==> src/rtl/paddle_pos_ctrl.sv <==
// paddle_pos_ctrl: frame-synchronous paddle position controller.
// Targets arrive over valid/ready and are clamped to the play field. The
// result is committed to x_loc/y_loc once per vertical-blank rise.
// Build option: define PADDLE_SLEW_EN to limit each per-frame move to
// +/-MAX_STEP per axis. Without it, the paddle jumps straight to the target.
module paddle_pos_ctrl #(
    parameter int FIELD_W  = 640,
    parameter int FIELD_H  = 480,
    parameter int PAD_W    = 102,
    parameter int PAD_H    = 76,
    parameter int MAX_STEP = 16,
    parameter int X_INIT   = 269,
    parameter int Y_INIT   = 202
) (
    input  logic        clk,
    input  logic        rst_n,
    input  logic        req_valid,
    output logic        req_ready,
    input  logic [15:0] req_x,
    input  logic [15:0] req_y,
    input  logic        vblank,
    output logic [15:0] x_loc,
    output logic [15:0] y_loc,
    output logic [15:0] vel_x,
    output logic [15:0] vel_y,
    output logic        frame_done
);

    localparam logic signed [15:0] X_MAX    = 16'(FIELD_W - PAD_W);
    localparam logic signed [15:0] Y_MAX    = 16'(FIELD_H - PAD_H);
    localparam logic signed [16:0] STEP_LIM = 17'(MAX_STEP);

    typedef enum logic [1:0] {IDLE, CLAMP, STEP, COMMIT} state_t;

    state_t             state, state_nxt;
    logic               vblank_q;
    logic               vb_rise;
    logic [15:0]        tgt_x, tgt_y;
    logic [15:0]        snap_x, snap_y;
    logic [15:0]        clmp_x, clmp_y;
    logic signed [16:0] d_x, d_y;

    // Pull a signed target back inside [0, max].
    function automatic logic [15:0] clamp_axis(input logic signed [15:0] v,
                                               input logic signed [15:0] max);
        if (v < 0)
            return 16'd0;
        else if (v > max)
            return max;
        else
            return v;
    endfunction

    // Signed distance to the clamped target, optionally slew-limited.
    // Both operands lie in 0..max, so the result always fits in 17 bits.
    function automatic logic signed [16:0] step_axis(input logic [15:0] tgt,
                                                     input logic [15:0] cur);
        logic signed [16:0] d;
        d = $signed({1'b0, tgt}) - $signed({1'b0, cur});
`ifdef PADDLE_SLEW_EN
        if (d > STEP_LIM)
            d = STEP_LIM;
        else if (d < -STEP_LIM)
            d = -STEP_LIM;
`endif
        return d;
    endfunction

    assign vb_rise = vblank && !vblank_q;

    // State register.
    always_ff @(posedge clk or negedge rst_n) begin
        if (!rst_n)
            state <= IDLE;
        else
            state <= state_nxt;
    end

    // Next state; only IDLE accepts targets or reacts to vblank.
    always_comb begin
        state_nxt = state;
        req_ready = 1'b0;
        case (state)
            IDLE: begin
                req_ready = 1'b1;
                if (vb_rise)
                    state_nxt = CLAMP;
            end
            CLAMP:   state_nxt = STEP;
            STEP:    state_nxt = COMMIT;
            COMMIT:  state_nxt = IDLE;
            default: state_nxt = IDLE;
        endcase
    end

    // Datapath: target capture, snapshot, clamp, step, commit.
    always_ff @(posedge clk or negedge rst_n) begin
        if (!rst_n) begin
            vblank_q   <= 1'b0;
            tgt_x      <= 16'(X_INIT);
            tgt_y      <= 16'(Y_INIT);
            snap_x     <= 16'(X_INIT);
            snap_y     <= 16'(Y_INIT);
            clmp_x     <= 16'(X_INIT);
            clmp_y     <= 16'(Y_INIT);
            d_x        <= '0;
            d_y        <= '0;
            x_loc      <= 16'(X_INIT);
            y_loc      <= 16'(Y_INIT);
            vel_x      <= '0;
            vel_y      <= '0;
            frame_done <= 1'b0;
        end else begin
            vblank_q   <= vblank;
            frame_done <= (state == COMMIT);
            case (state)
                IDLE: begin
                    if (req_valid) begin
                        tgt_x <= req_x;
                        tgt_y <= req_y;
                    end
                    // A same-edge request wins over the stored target.
                    if (vb_rise) begin
                        snap_x <= req_valid ? req_x : tgt_x;
                        snap_y <= req_valid ? req_y : tgt_y;
                    end
                end
                CLAMP: begin
                    clmp_x <= clamp_axis(snap_x, X_MAX);
                    clmp_y <= clamp_axis(snap_y, Y_MAX);
                end
                STEP: begin
                    d_x <= step_axis(clmp_x, x_loc);
                    d_y <= step_axis(clmp_y, y_loc);
                end
                COMMIT: begin
                    x_loc <= 16'($signed({1'b0, x_loc}) + d_x);
                    y_loc <= 16'($signed({1'b0, y_loc}) + d_y);
                    vel_x <= 16'(d_x);
                    vel_y <= 16'(d_y);
                end
                default: ;
            endcase
        end
    end

endmodule

==> config.mk <==
export PLATFORM = ihp-sg13g2
export DESIGN_NAME = paddle_pos_ctrl
export DESIGN_NICKNAME = d
export VERILOG_FILES = /design/src/rtl/paddle_pos_ctrl.sv
export SDC_FILE = /design/constraint.sdc
export NUM_CORES = 1
export LEC_CHECK = 0
export ABC_AREA = 1
export BUFFER_PORTS_ARGS = -buffer_cell sg13g2_buf_2
export CAP_MARGIN = 0
export CORE_UTILIZATION = 60
export CTS_CLUSTER_DIAMETER = 30
export DETAILED_ROUTE_END_ITERATION = 8
export PLACE_DENSITY = 0.84
export SKIP_LAST_GASP = 1
export SLEW_MARGIN = 10
export SYNTH_ARGS = -nofsm -noshare
export SYNTH_HDL_FRONTEND = slang
export SYNTH_SLANG_ARGS = --single-unit
==> constraint.sdc <==
create_clock -name clk -period 4.75 [get_ports clk]
set_input_delay 0 -clock clk [delete_from_list [all_inputs] [get_ports clk]]
set_output_delay 0 -clock clk [all_outputs]
set_load 0.02 [all_outputs]
==> results of run 1 <==
## final timing paths
check                                           start  cells past startpoint                   end
worst max register to register  clmp_y[1]$_DFFE_PN1P_                     17   d_y[15]$_DFFE_PN0P_
min in group asynchronous                       rst_n                      2  tgt_x[0]$_DFFE_PN1P_
worst min register to register   vel_y[9]$_DFFE_PN0P_                      2  vel_y[9]$_DFFE_PN0P_
max in group asynchronous                       rst_n                      8  y_loc[9]$_DFFE_PN0P_
worst min-delay path                           vblank                      2    vblank_q$_DFF_PN0_
worst max-delay path            clmp_y[1]$_DFFE_PN1P_                     17   d_y[15]$_DFFE_PN0P_
## cells by family (layout without fill, tap and decap cells)
kind of cell           Yosys count  count (layout)  share of synthesized area, %
flip-flops                     183             183                          52.8
buffers and inverters          198             426                          7.14
XOR/XNOR                        49              49                          4.19
multiplexers                    37              37                          3.96
AO/OA/AOI/OAI                  213             213                          11.6
AND/OR/NAND/NOR                441             441                          20.3
## state kept, by name, summed over array words and instances (netlist names)
signal	cells
d_y	16
tgt_x	16
clmp_x	10
state	2
clmp_y	9
vel_x	16
snap_x	16
x_loc	16
frame_done	1
snap_y	16
vel_y	16
vblank_q	1
y_loc	16
d_x	16
tgt_y	16
## synthesized netlist by cell type
cell	n	area share (%)
a21o_1	1	0.075
nand2_1	226	9.7
nand4_1	6	0.38
nor3_1	6	0.32
a22oi_1	15	0.96
dfrbpq_1	183	53
inv_4	1	0.064
nor4_1	1	0.064
nor2_2	1	0.064
nand2_2	9	0.58
buf_2	2	0.11
nor3_2	1	0.096
nand3b_1	4	0.30
nor2_1	106	4.5
and2_1	6	0.32
nor2b_1	9	0.48
nand3_1	49	2.6
mux2_1	37	4.0
inv_2	4	0.17
xnor2_1	37	3.2
or2_1	3	0.16
a21oi_1	75	4.0
buf_1	43	1.8
xor2_1	12	1.0
buf_4	2	0.17
o21ai_1	122	6.5
inv_1	145	4.7
nand2b_1	14	0.75
buf_8	1	0.14
## per-stage QoR
| stage | setup slack, ns | total power (W) | std cells | util, % | instance area [um2] |
|---|---|---|---|---|---|
| 2_1_floorplan | 2.98 | 0.00518 | 1121 | - | 17000 |
| 3_3_place_gp | 2.86 | 0.00576 | 1256 | 65.0 | 18100 |
| 3_5_place_dp | 2.75 | 0.00587 | 1256 | 65.0 | 18100 |
| 4_1_cts | 2.73 | 0.00741 | 1349 | 72.6 | 20200 |
| 5_1_grt | 2.51 | 0.00782 | 1349 | 72.6 | 20200 |
| 6_report | 2.70 | 0.00740 | 1349 | 72.6 | 20200 |
## timing repair
action	4_1_cts	5_1_grt
setup endpoints to repair	0	0
endpoints found under the hold margin	71	0
hold buffers	35	0
## power by group
| group | total, W | internal (W) | switching (W) |
|---|---|---|---|
| Combinational | 0.00250 | 0.00102 | 0.00148 |
| Sequential | 0.00341 | 0.00308 | 0.000330 |
| Clock | 0.00148 | 0.00100 | 0.000477 |
## routing by layer
layer	global-route usage [%]	vias to the layer above	part of all wire, %
Metal1	-	4170	-
Metal2	25.3	3465	53
Metal3	15.6	156	44
Metal4	0.0863	0	3.0
Metal5	0	-	0
## cell type report
class / count / area, um2 / share of cell area [%]
clock buffer: 49 / 1500 / 7.44
clock inverter: 9 / 49.0 / 0.242
sequential: 183 / 8960 / 44.3
multi-input combinational: 740 / 6800 / 33.6
inverter: 150 / 829 / 4.10
timing repair buffer: 218 / 2080 / 10.3
## worst register-to-register path, stage delays in order (launching register included)
cell	delay [ns]
dfrbpq_1	0.21
xnor2_1	0.13
nand2_1	0.08
o21ai_1	0.09
nand2_1	0.08
o21ai_1	0.09
nand2_2	0.08
nand3_1	0.06
nand2_2	0.07
o21ai_1	0.14
nand3_1	0.11
nand2_1	0.07
nand4_1	0.22
nor3_2	0.20
nand3_1	0.14
nand2_1	0.06
nand3_1	0.07
nand2_1	0.04
==> out/qor.yml, run 1 <==
fp.coreArea_um2: 27900
cp-end-kind: "register"
dieArea_um2: 41300
min_period_ns: 2.05
grt_start_max_net_pins: 17
violations: "fanout limit"
h-tree-depth: 5
place.gp.congestion: 0.513
ys_seq_elements: 183
max_freq_ghz: 0.488
drv_fanout: 1
drc: 0
wl_metal2_um: 16300
cts_buffer_depth: 3
antenna_cells: 0
ys_seq_area_share_pct: 52.8
cts_tree: "built"
ioPinCount: 102
cpPeakStageDelay_ns: 0.22
layout_common_cells: "226 x nand2_1, 183 x dfrbpq_1, 154 x inv_1, 122 x o21ai_1, 106 x nor2_1"
cpMostUsedCell: "nand2_1"
antenna_found_initial: 0
vias_per_cell: 5.78
required_ns: 5.00
drive_gt1_share_pct: 12.3
finalWirelength_um: 30700
cts_buffers: 49
grt_overflow: 0
hold_violations: 0
drt_iter0_markers: 342
synthCells: 1121
slew_headroom_pct: 85.9
start_kind: "register"
metal3_length_um: 13500
rsz0062_at_grt: "no"
syn_area_um2: 17000
critPathTopFamily: "simple AND/OR/NAND/NOR gates"
setup_viol: 0
clock_sinks: 183
fin_hold_ws_ns: 0.154
grt_pass1_vias: 7865
via_count: 7791
status: "finished with violations"
crit_arrival_ns: 2.30
die_h_um: 203
wl_per_cell_um: 22.7
fillers: 1183
hold_path.class: "input pin to register"
clock_latency_ns: 0.37
max_slew.worst_pin.slew_ns: 0.353
root_buffer: "buf_8"
cp_max_fo: 5
route.metal4.wl_um: 920
cts_resized: 0
firstDrtPassIters: 5
dp_hpwl_um: 22300
clk_pin_slew_worst_paths_ns: 0.03
dieWidth_um: 203
p_leak_nw: 638
criticalPathCategory: "register to register"
tns_ns: 0
final_nets: 1378
vdd_drop_max_uv: 4410
drtAntennaViolNets: 0
drv_cap: 0
synth_cell_types: 29
fp-row-count: 44
port_buffers: 101
mostFrequentLayoutCell: "nand2_1"
cp_num_buf_inv: 0
fin_crit_sh_pct: 43.2
skew_ns: 0.00796
synth_warnings: 1
synth_nets: 1157
cp_slowest_cell: "nand4_1"
start_util_pct: 60.9
r2r_slack_ns: 2.70
grt.total_usage_pct: 9.99
worstPathCellList: "xnor2_1 > nand2_1 > o21ai_1 > nand2_1 > o21ai_1 > nand2_2 > nand3_1 > nand2_2 > o21ai_1 > nand3_1 > nand2_1 > nand4_1 > nor3_2 > nand3_1 > nand2_1 > nand3_1 > nand2_1"
p_per_area_nw_per_um2: 366
maxSlewViolCount: 0
post-cts-setup-buffers: 0
avgSynthCellArea_um2: 15.1
syn_to_final_growth_pct: 19.2
taps: 0
grt_first_pass_wirelength_um: 49500
(Power assumes the default switching activity.)
==> inputs of run 2 (changes only) <==
- ABC_AREA: 1 -> 0
- CORE_UTILIZATION: 60 -> 59
- PLACE_DENSITY: 0.84 -> 0.82
- clock period: 4.75 -> 2.01 ns (I/O delays scaled with it)
==> run 2 against run 1 <==
  * Count of clock-buffer cells in the layout unchanged
  * Largest power group unchanged
  * Critical endpoint is now x_loc[12]$_DFFE_PN0P_
  * Non-clock buffer count rose by 13
  * Maximum frequency rose by 8.9%
  * Critical path depth is 6 lower
  * Global-route usage decreased by 0.43 points
  * The run still ends with fanout limit unresolved
  * Sequential power rose by 150%
  * Wire length fell by 1.5%
  * Combinational power is 140% higher
  * Largest cell class unchanged
  * First-iteration DRC count up 34%
==> out/qor.yml, run 2 <==
status: "finished with violations"
violations: "fanout limit"
grt.total_usage_pct: 9.56  # -0.43 points
synth_warnings: 1  # unchanged
syn_area_um2: 17400  # +2.4%
via_count: 7555  # -3.0%
fin_hold_ws_ns: 0.112  # -0.0416 ns
clock_latency_ns: 0.37  # about the same
max_freq_ghz: 0.531  # +8.9%
cts_buffers: 49  # unchanged
seq_area_um2: 8960  # unchanged
grt_first_pass_wirelength_um: 48500  # -2.0%
grtUsagemetal4_pct: 0.281  # +0.19 points
skew_ns: 0.00937  # +0.00141 ns
clock_sinks: 183  # unchanged
seq_power_share_pct: 47.2  # +1.1 points
dp_hpwl_um: 22000  # -1.5%
switching_share_pct: 29.8  # -1.2 points
crit_arrival_ns: 2.13  # -0.17 ns
drt_iter0_markers: 458  # +34%
start_kind: "register"
wl_per_cell_um: 24.2  # +6.7%
synth_nets: 1067  # -7.8%
min_period_ns: 1.88  # -0.167 ns
top_usage_layer: "Metal2"
hold_violations: 0  # unchanged
avgSynthCellArea_um2: 16.9  # +11%
cts_tree: "built"
synthCells: 1031  # -8.0%
antenna_found_initial: 0  # unchanged
synth.most_common_cell: "dfrbpq_1"
setup_viol: 0  # unchanged
fillers: 1263  # +6.8%
clk_pin_slew_worst_paths_ns: 0.03  # about the same
rsz0062_at_grt: "no"
worst_hold_path.num_cells: 2  # unchanged
vdd_drop_max_uv: 6690  # +52%
fin_crit_sh_pct: 93.7  # +51 points
place.gp.congestion: 0.499  # -2.8%
synth_cell_types: 38  # +31%
slew_headroom_pct: 85.8  # -0.12 points
final_nets: 1274  # -7.5%
taps: 0  # unchanged
hold_path.class: "input pin to register"
p_leak_nw: 713  # +12%
mostFrequentLayoutCell: "dfrbpq_1"
dieWidth_um: 207  # +1.7%
p_int_w: 0.0125  # +150%
synthTopCellsByCount: "183 x dfrbpq_1, 147 x nand2_1, 125 x o21ai_1"
ioPinCount: 102  # unchanged
required_ns: 2.26  # -2.74 ns
grt_pass1_vias: 7572  # -3.7%
start_util_pct: 59.6  # -1.3 points
finalWirelength_um: 30200  # -1.5%
criticalPathCategory: "register to register"
root_buffer: "buf_8"
ys_seq_area_share_pct: 51.6  # -1.2 points
yosysTopAreaCell: "dfrbpq_1"
fp-row-count: 45  # +2.3%
grt_overflow: 0  # unchanged
syn_to_final_growth_pct: 17.5
port_buffers: 101  # unchanged
reg2reg_depth: 11  # -6
cp-end-kind: "register"
drv_cap: 0  # unchanged
die_h_um: 207  # +1.7%
ys_seq_elements: 183  # unchanged
cts_buffer_depth: 3  # unchanged
metal2_usage_pct: 24.6  # -0.67 points
multi_input_area_um2: 7430  # +9.4%
drtAntennaViolNets: 0  # unchanged
grt_start_max_net_pins: 17  # unchanged
vias_per_cell: 6.07  # +5.1%
layout_common_cells: "183 x dfrbpq_1, 147 x nand2_1, 125 x o21ai_1, 108 x buf_2, 87 x buf_1"
dieArea_um2: 42700  # +3.4%
grt.metal3_usage_pct: 14.4  # -1.2 points
drive_gt1_share_pct: 13.7  # +1.3 points
synth_area_leaders: "dfrbpq_1 52%, o21ai_1 6.5%, nand2_1 6.1%"
h-tree-depth: 5  # unchanged
firstDrtPassIters: 5  # unchanged
drc: 0  # unchanged
max_slew.worst_pin.slew_ns: 0.356  # +0.00293 ns
cp_max_fo: 7  # +2
drv_fanout: 1  # unchanged
p_per_area_nw_per_um2: 872  # +140%
antenna_cells: 0  # unchanged
clkPwrFrac_pct: 19.7  # -0.3 points
yosysTopAreaCellShare_pct: 51.6  # -1.2 points
maxSlewViolCount: 0  # unchanged
p_comb_share_pct: 33.2  # -0.6 points
p_switching_w: 0.00531  # +130%
tns_ns: 0  # unchanged
fp.coreArea_um2: 29100  # +4.6%
synth_ff_type: "dfrbpq_1"
-- run 2: worst paths after layout --
path / slack [ns] / end / startpoint
min in group asynchronous: 0.22 / snap_y[1]$_DFFE_PN1P_ / rst_n
setup reg to reg: 0.13 / x_loc[12]$_DFFE_PN0P_ / x_loc[1]$_DFFE_PN0P_
max in group asynchronous: 1.09 / snap_x[2]$_DFFE_PN1P_ / rst_n
hold reg to reg: 0.28 / snap_y[9]$_DFFE_PN0P_ / snap_y[9]$_DFFE_PN0P_
hold / removal: 0.11 / vblank_q$_DFF_PN0_ / vblank
setup / recovery: 0.13 / x_loc[12]$_DFFE_PN0P_ / x_loc[1]$_DFFE_PN0P_
-- run 2: layout make-up --
class / instances / area share [%]
repair buffers: 231 / 10.8
inverters: 47 / 1.34
clock inverters: 9 / 0.240
clock buffers: 49 / 7.36
multi-input cells: 726 / 36.4
flip-flops and latches: 183 / 43.9
-- run 2: through the flow --
| step | util, % | instance area [um2] | cells | setup slack, ns | power, W |
|---|---|---|---|---|---|
| 4_1_cts | 69.9 | 20400 | 1239 | 0.0200 | 0.0178 |
| 5_1_grt | 70.1 | 20400 | 1245 | 0.00449 | 0.0188 |
| 3_3_place_gp | 62.6 | 18200 | 1145 | 0.144 | 0.0140 |
| 2_1_floorplan | - | 17400 | 1031 | 0.270 | 0.0128 |
| 3_5_place_dp | 62.6 | 18200 | 1145 | 0.0250 | 0.0142 |
| 6_report | 70.1 | 20400 | 1245 | 0.126 | 0.0178 |
-- run 2: power groups by stage --
stage	Combinational, W	Sequential [W]	Clock, W
floorplan	0.00457	0.00820	0
global placement	0.00557	0.00838	0
detailed placement	0.00573	0.00844	0
CTS	0.00584	0.00841	0.00354
global route	0.00655	0.00858	0.00370
finish	0.00591	0.00840	0.00350
-- run 2: logic make-up after synthesis --
kind of cell	after synthesis	share of synthesized area, %
AND/OR/NAND/NOR	362	17.5
AO/OA/AOI/OAI	229	12.9
flip-flops	183	51.6
buffers and inverters	122	5.67
XOR/XNOR	85	7.10
multiplexers	50	5.22
-- run 2: timing repair --
item / CTS / global route
resized for setup: 0 / 1
endpoints found under the setup margin: 0 / 12
hold buffers: 36 / 0
hold endpoints to repair: 70 / 0
setup buffers: 0 / 6
-- run 2: per-layer routing --
layer / share of wire [%] / vias to the layer above / routed length (um)
Metal1: - / 4017 / -
Metal2: 54 / 3332 / 16300
Metal3: 42 / 206 / 12700
Metal4: 3.9 / 0 / 1180
Metal5: 0 / - / 0
-- run 2: worst max-delay path, cell delays in order, from the launching register on --
cell	delay (ns)
dfrbpq_1	0.25
or2_1	0.12
a221oi_1	0.11
o21ai_1	0.21
a21oi_2	0.15
or3_1	0.17
a22oi_1	0.09
buf_2	0.13
o21ai_1	0.11
o21ai_1	0.13
mux2_1	0.20
xor2_1	0.10
==> inputs of run 3 (changes only) <==
- CELL_PAD_IN_SITES_DETAIL_PLACEMENT: unset -> 0
- CELL_PAD_IN_SITES_GLOBAL_PLACEMENT: unset -> 1
- CORE_UTILIZATION: 59 -> 48
- PLACE_DENSITY: 0.82 -> 0.83
==> run 3 against run 2 <==
  * The flow still finishes with violations (fanout limit)
  * Die area grew 19%
  * Global-route usage shrank 1.7 points
  * Cell count grew 0.24%
  * Clock skew shrank 0.0031 ns
  * Combinational power is essentially flat
  * Wire length shrank 1.6%
  * Critical path type unchanged
  * Largest power group unchanged
  * Highest routed layer unchanged
==> out/qor.yml, run 3 (synthesis results as in run 2) <==
clk_pin_slew_worst_paths_ns: 0.03  # about the same
antenna_cells: 0  # unchanged
cpPeakStageDelay_ns: 0.21  # -0.04 ns
fin_util_pct: 58.2  # -12 points
cp_max_fo: 6  # -1
drt_iter0_markers: 452  # -1.3%
drive_gt1_share_pct: 13.9  # +0.21 points
p_switching_w: 0.00525  # -1.2%
final_nets: 1277  # +0.24%
clkPwrFrac_pct: 19.9  # +0.2 points
drtAntennaViolNets: 0  # unchanged
mostFrequentLayoutCell: "dfrbpq_1"
crit_arrival_ns: 2.09  # -0.04 ns
r2r_slack_ns: 0.17  # +0.04 ns
cts_buffers: 49  # unchanged
taps: 0  # unchanged
root_buffer: "buf_8"
ioPinCount: 102  # unchanged
firstDrtPassIters: 4  # -1
layout_common_cells: "183 x dfrbpq_1, 147 x nand2_1, 125 x o21ai_1, 110 x buf_2, 88 x buf_1"
crit_end: "x_loc[15]$_DFFE_PN0P_"
start_util_pct: 49.5  # -10 points
cts_tree: "built"
wl_metal2_um: 15900  # -2.3%
critPathTopFamily: "compound AO/OA/AOI/OAI gates"
min_period_ns: 1.84  # -0.0424 ns
fillers: 1823  # +44%
hold_violations: 0  # unchanged
fp-row-count: 49  # +8.9%
clock_latency_ns: 0.37  # about the same
rsz0062_at_grt: "no"
hold_path.class: "input pin to asynchronous set/reset pin"
grt_overflow: 0  # unchanged
route.metal4.wl_um: 594  # -49%
port_buffers: 101  # unchanged
worstPathCellList: "or2_1 > a221oi_1 > buf_2 > o21ai_1 > a21oi_2 > or3_1 > a22oi_1 > buf_2 > buf_1 > a221oi_1 > nand2b_1 > mux2_1 > xor2_1"
wl_per_cell_um: 23.8  # -1.8%
h-tree-depth: 5  # unchanged
seq_power_share_pct: 47.1  # about the same
criticalPathCategory: "register to register"
finalWirelength_um: 29700  # -1.6%
worstReg2RegEnd: "x_loc[15]$_DFFE_PN0P_"
violations: "fanout limit"
cp-end-kind: "register"
switching_share_pct: 29.5  # -0.30 points
grt_first_pass_wirelength_um: 47600  # -1.8%
via_count: 7364  # -2.5%
drc: 0  # unchanged
antenna_found_initial: 0  # unchanged
maxSlewViolCount: 0  # unchanged
grt.total_usage_pct: 7.81  # -1.7 points
cp_slowest_cell: "dfrbpq_1"
grt_pass1_vias: 7611  # +0.52%
setup_viol: 0  # unchanged
dieArea_um2: 50800  # +19%
cts_buffer_depth: 3  # unchanged
metal3_length_um: 13200  # +3.8%
p_per_area_nw_per_um2: 870  # -0.29%
die_h_um: 225  # +9.0%
r2r-start: "d_x[1]$_DFFE_PN0P_"
dieWidth_um: 225  # +9.0%
vdd_drop_max_uv: 16300  # +140%
max_freq_ghz: 0.543  # +2.3%
start_kind: "register"
drv_fanout: 1  # unchanged
max_slew.worst_pin.slew_ns: 0.358  # +0.00157 ns
status: "finished with violations"
worstSetupPathDepth: 13  # +2
grt_start_max_net_pins: 17  # unchanged
required_ns: 2.26  # about the same
fp.coreArea_um2: 35100  # +20%
slew_headroom_pct: 85.7  # about the same
place.gp.congestion: 0.496  # -0.58%
highest_layer: "Metal4"
p_leak_nw: 1060  # +49%
reg2reg_depth: 13  # +2
cp-startpoint: "d_x[1]$_DFFE_PN0P_"
vias_per_cell: 5.90  # -2.8%
p_int_w: 0.0125  # +0.28%
clock_sinks: 183  # unchanged
drv_cap: 0  # unchanged
dp_hpwl_um: 22300  # +1.5%
skew_ns: 0.00626  # -0.00311 ns
syn_to_final_growth_pct: 17.7
tns_ns: 0  # unchanged
cp_num_buf_inv: 3  # +2
fin_crit_sh_pct: 91.6  # -2.1 points
p_comb_share_pct: 33.1  # about the same
==> run 3: cell count changes in the layout (fill, tap and decap cells not counted), sizes merged <==
cell / previous run / this run
buf: 244 / 247
==> run 3: power groups by stage <==
stage	sequential [W]	clock (W)	combinational, W
final	0.00837	0.00354	0.00588
after CTS	0.00841	0.00359	0.00586
after global routing	0.00858	0.00374	0.00653
after detailed placement	0.00845	0	0.00575
after floorplan	0.00820	0	0.00457
after global placement	0.00840	0	0.00567
==> run 3: cell type report <==
class / instances / area, um2 / area share (%)
flip-flops and latches: 183 / 8960 / 43.8
multi-input cells: 726 / 7440 / 36.4
repair buffers: 234 / 2220 / 10.9
clock buffers: 49 / 1500 / 7.35
inverters: 47 / 274 / 1.34
clock inverters: 9 / 49.0 / 0.239
==> run 3: per-stage QoR <==
stage	setup slack, ns	area (um2)	std cells	power, W	hold slack, ns
after floorplan	0.270	17400	1031	0.0128	0.0322
after global placement	0.133	18300	1147	0.0141	0.117
after detailed placement	0.0911	18300	1147	0.0142	0.112
after CTS	0.0983	20400	1241	0.0179	0.0479
after global routing	0.00788	20500	1248	0.0189	0.0582
final	0.168	20500	1248	0.0178	0.0661
==> run 3: how the worst min path moves through the flow <==
stage / to / cells after the start / slack (ns)
6_report: tgt_x[5]$_DFFE_PN0P_ / 2 / 0.07
5_1_grt: tgt_x[5]$_DFFE_PN0P_ / 2 / 0.06
4_1_cts: tgt_x[5]$_DFFE_PN0P_ / 2 / 0.05
3_5_place_dp: vblank_q$_DFF_PN0_ / 1 / 0.11
3_3_place_gp: vblank_q$_DFF_PN0_ / 1 / 0.12
2_1_floorplan: vblank_q$_DFF_PN0_ / 0 / 0.03
==> run 3: what timing repair did <==
item / in CTS / in global routing
setup endpoints to repair: 0 / 11
setup buffers: 0 / 7
hold buffers: 36 / 0
endpoints found under the hold margin: 66 / 0
resized for setup: 0 / 2
==> run 3: metal layers <==
metal   global-route usage, %  vias to the layer above
Metal1                      -                     4025
Metal3                   12.6                      106
Metal4                 0.0344                        0
Metal5                      0                        -
Metal2                   19.3                     3233
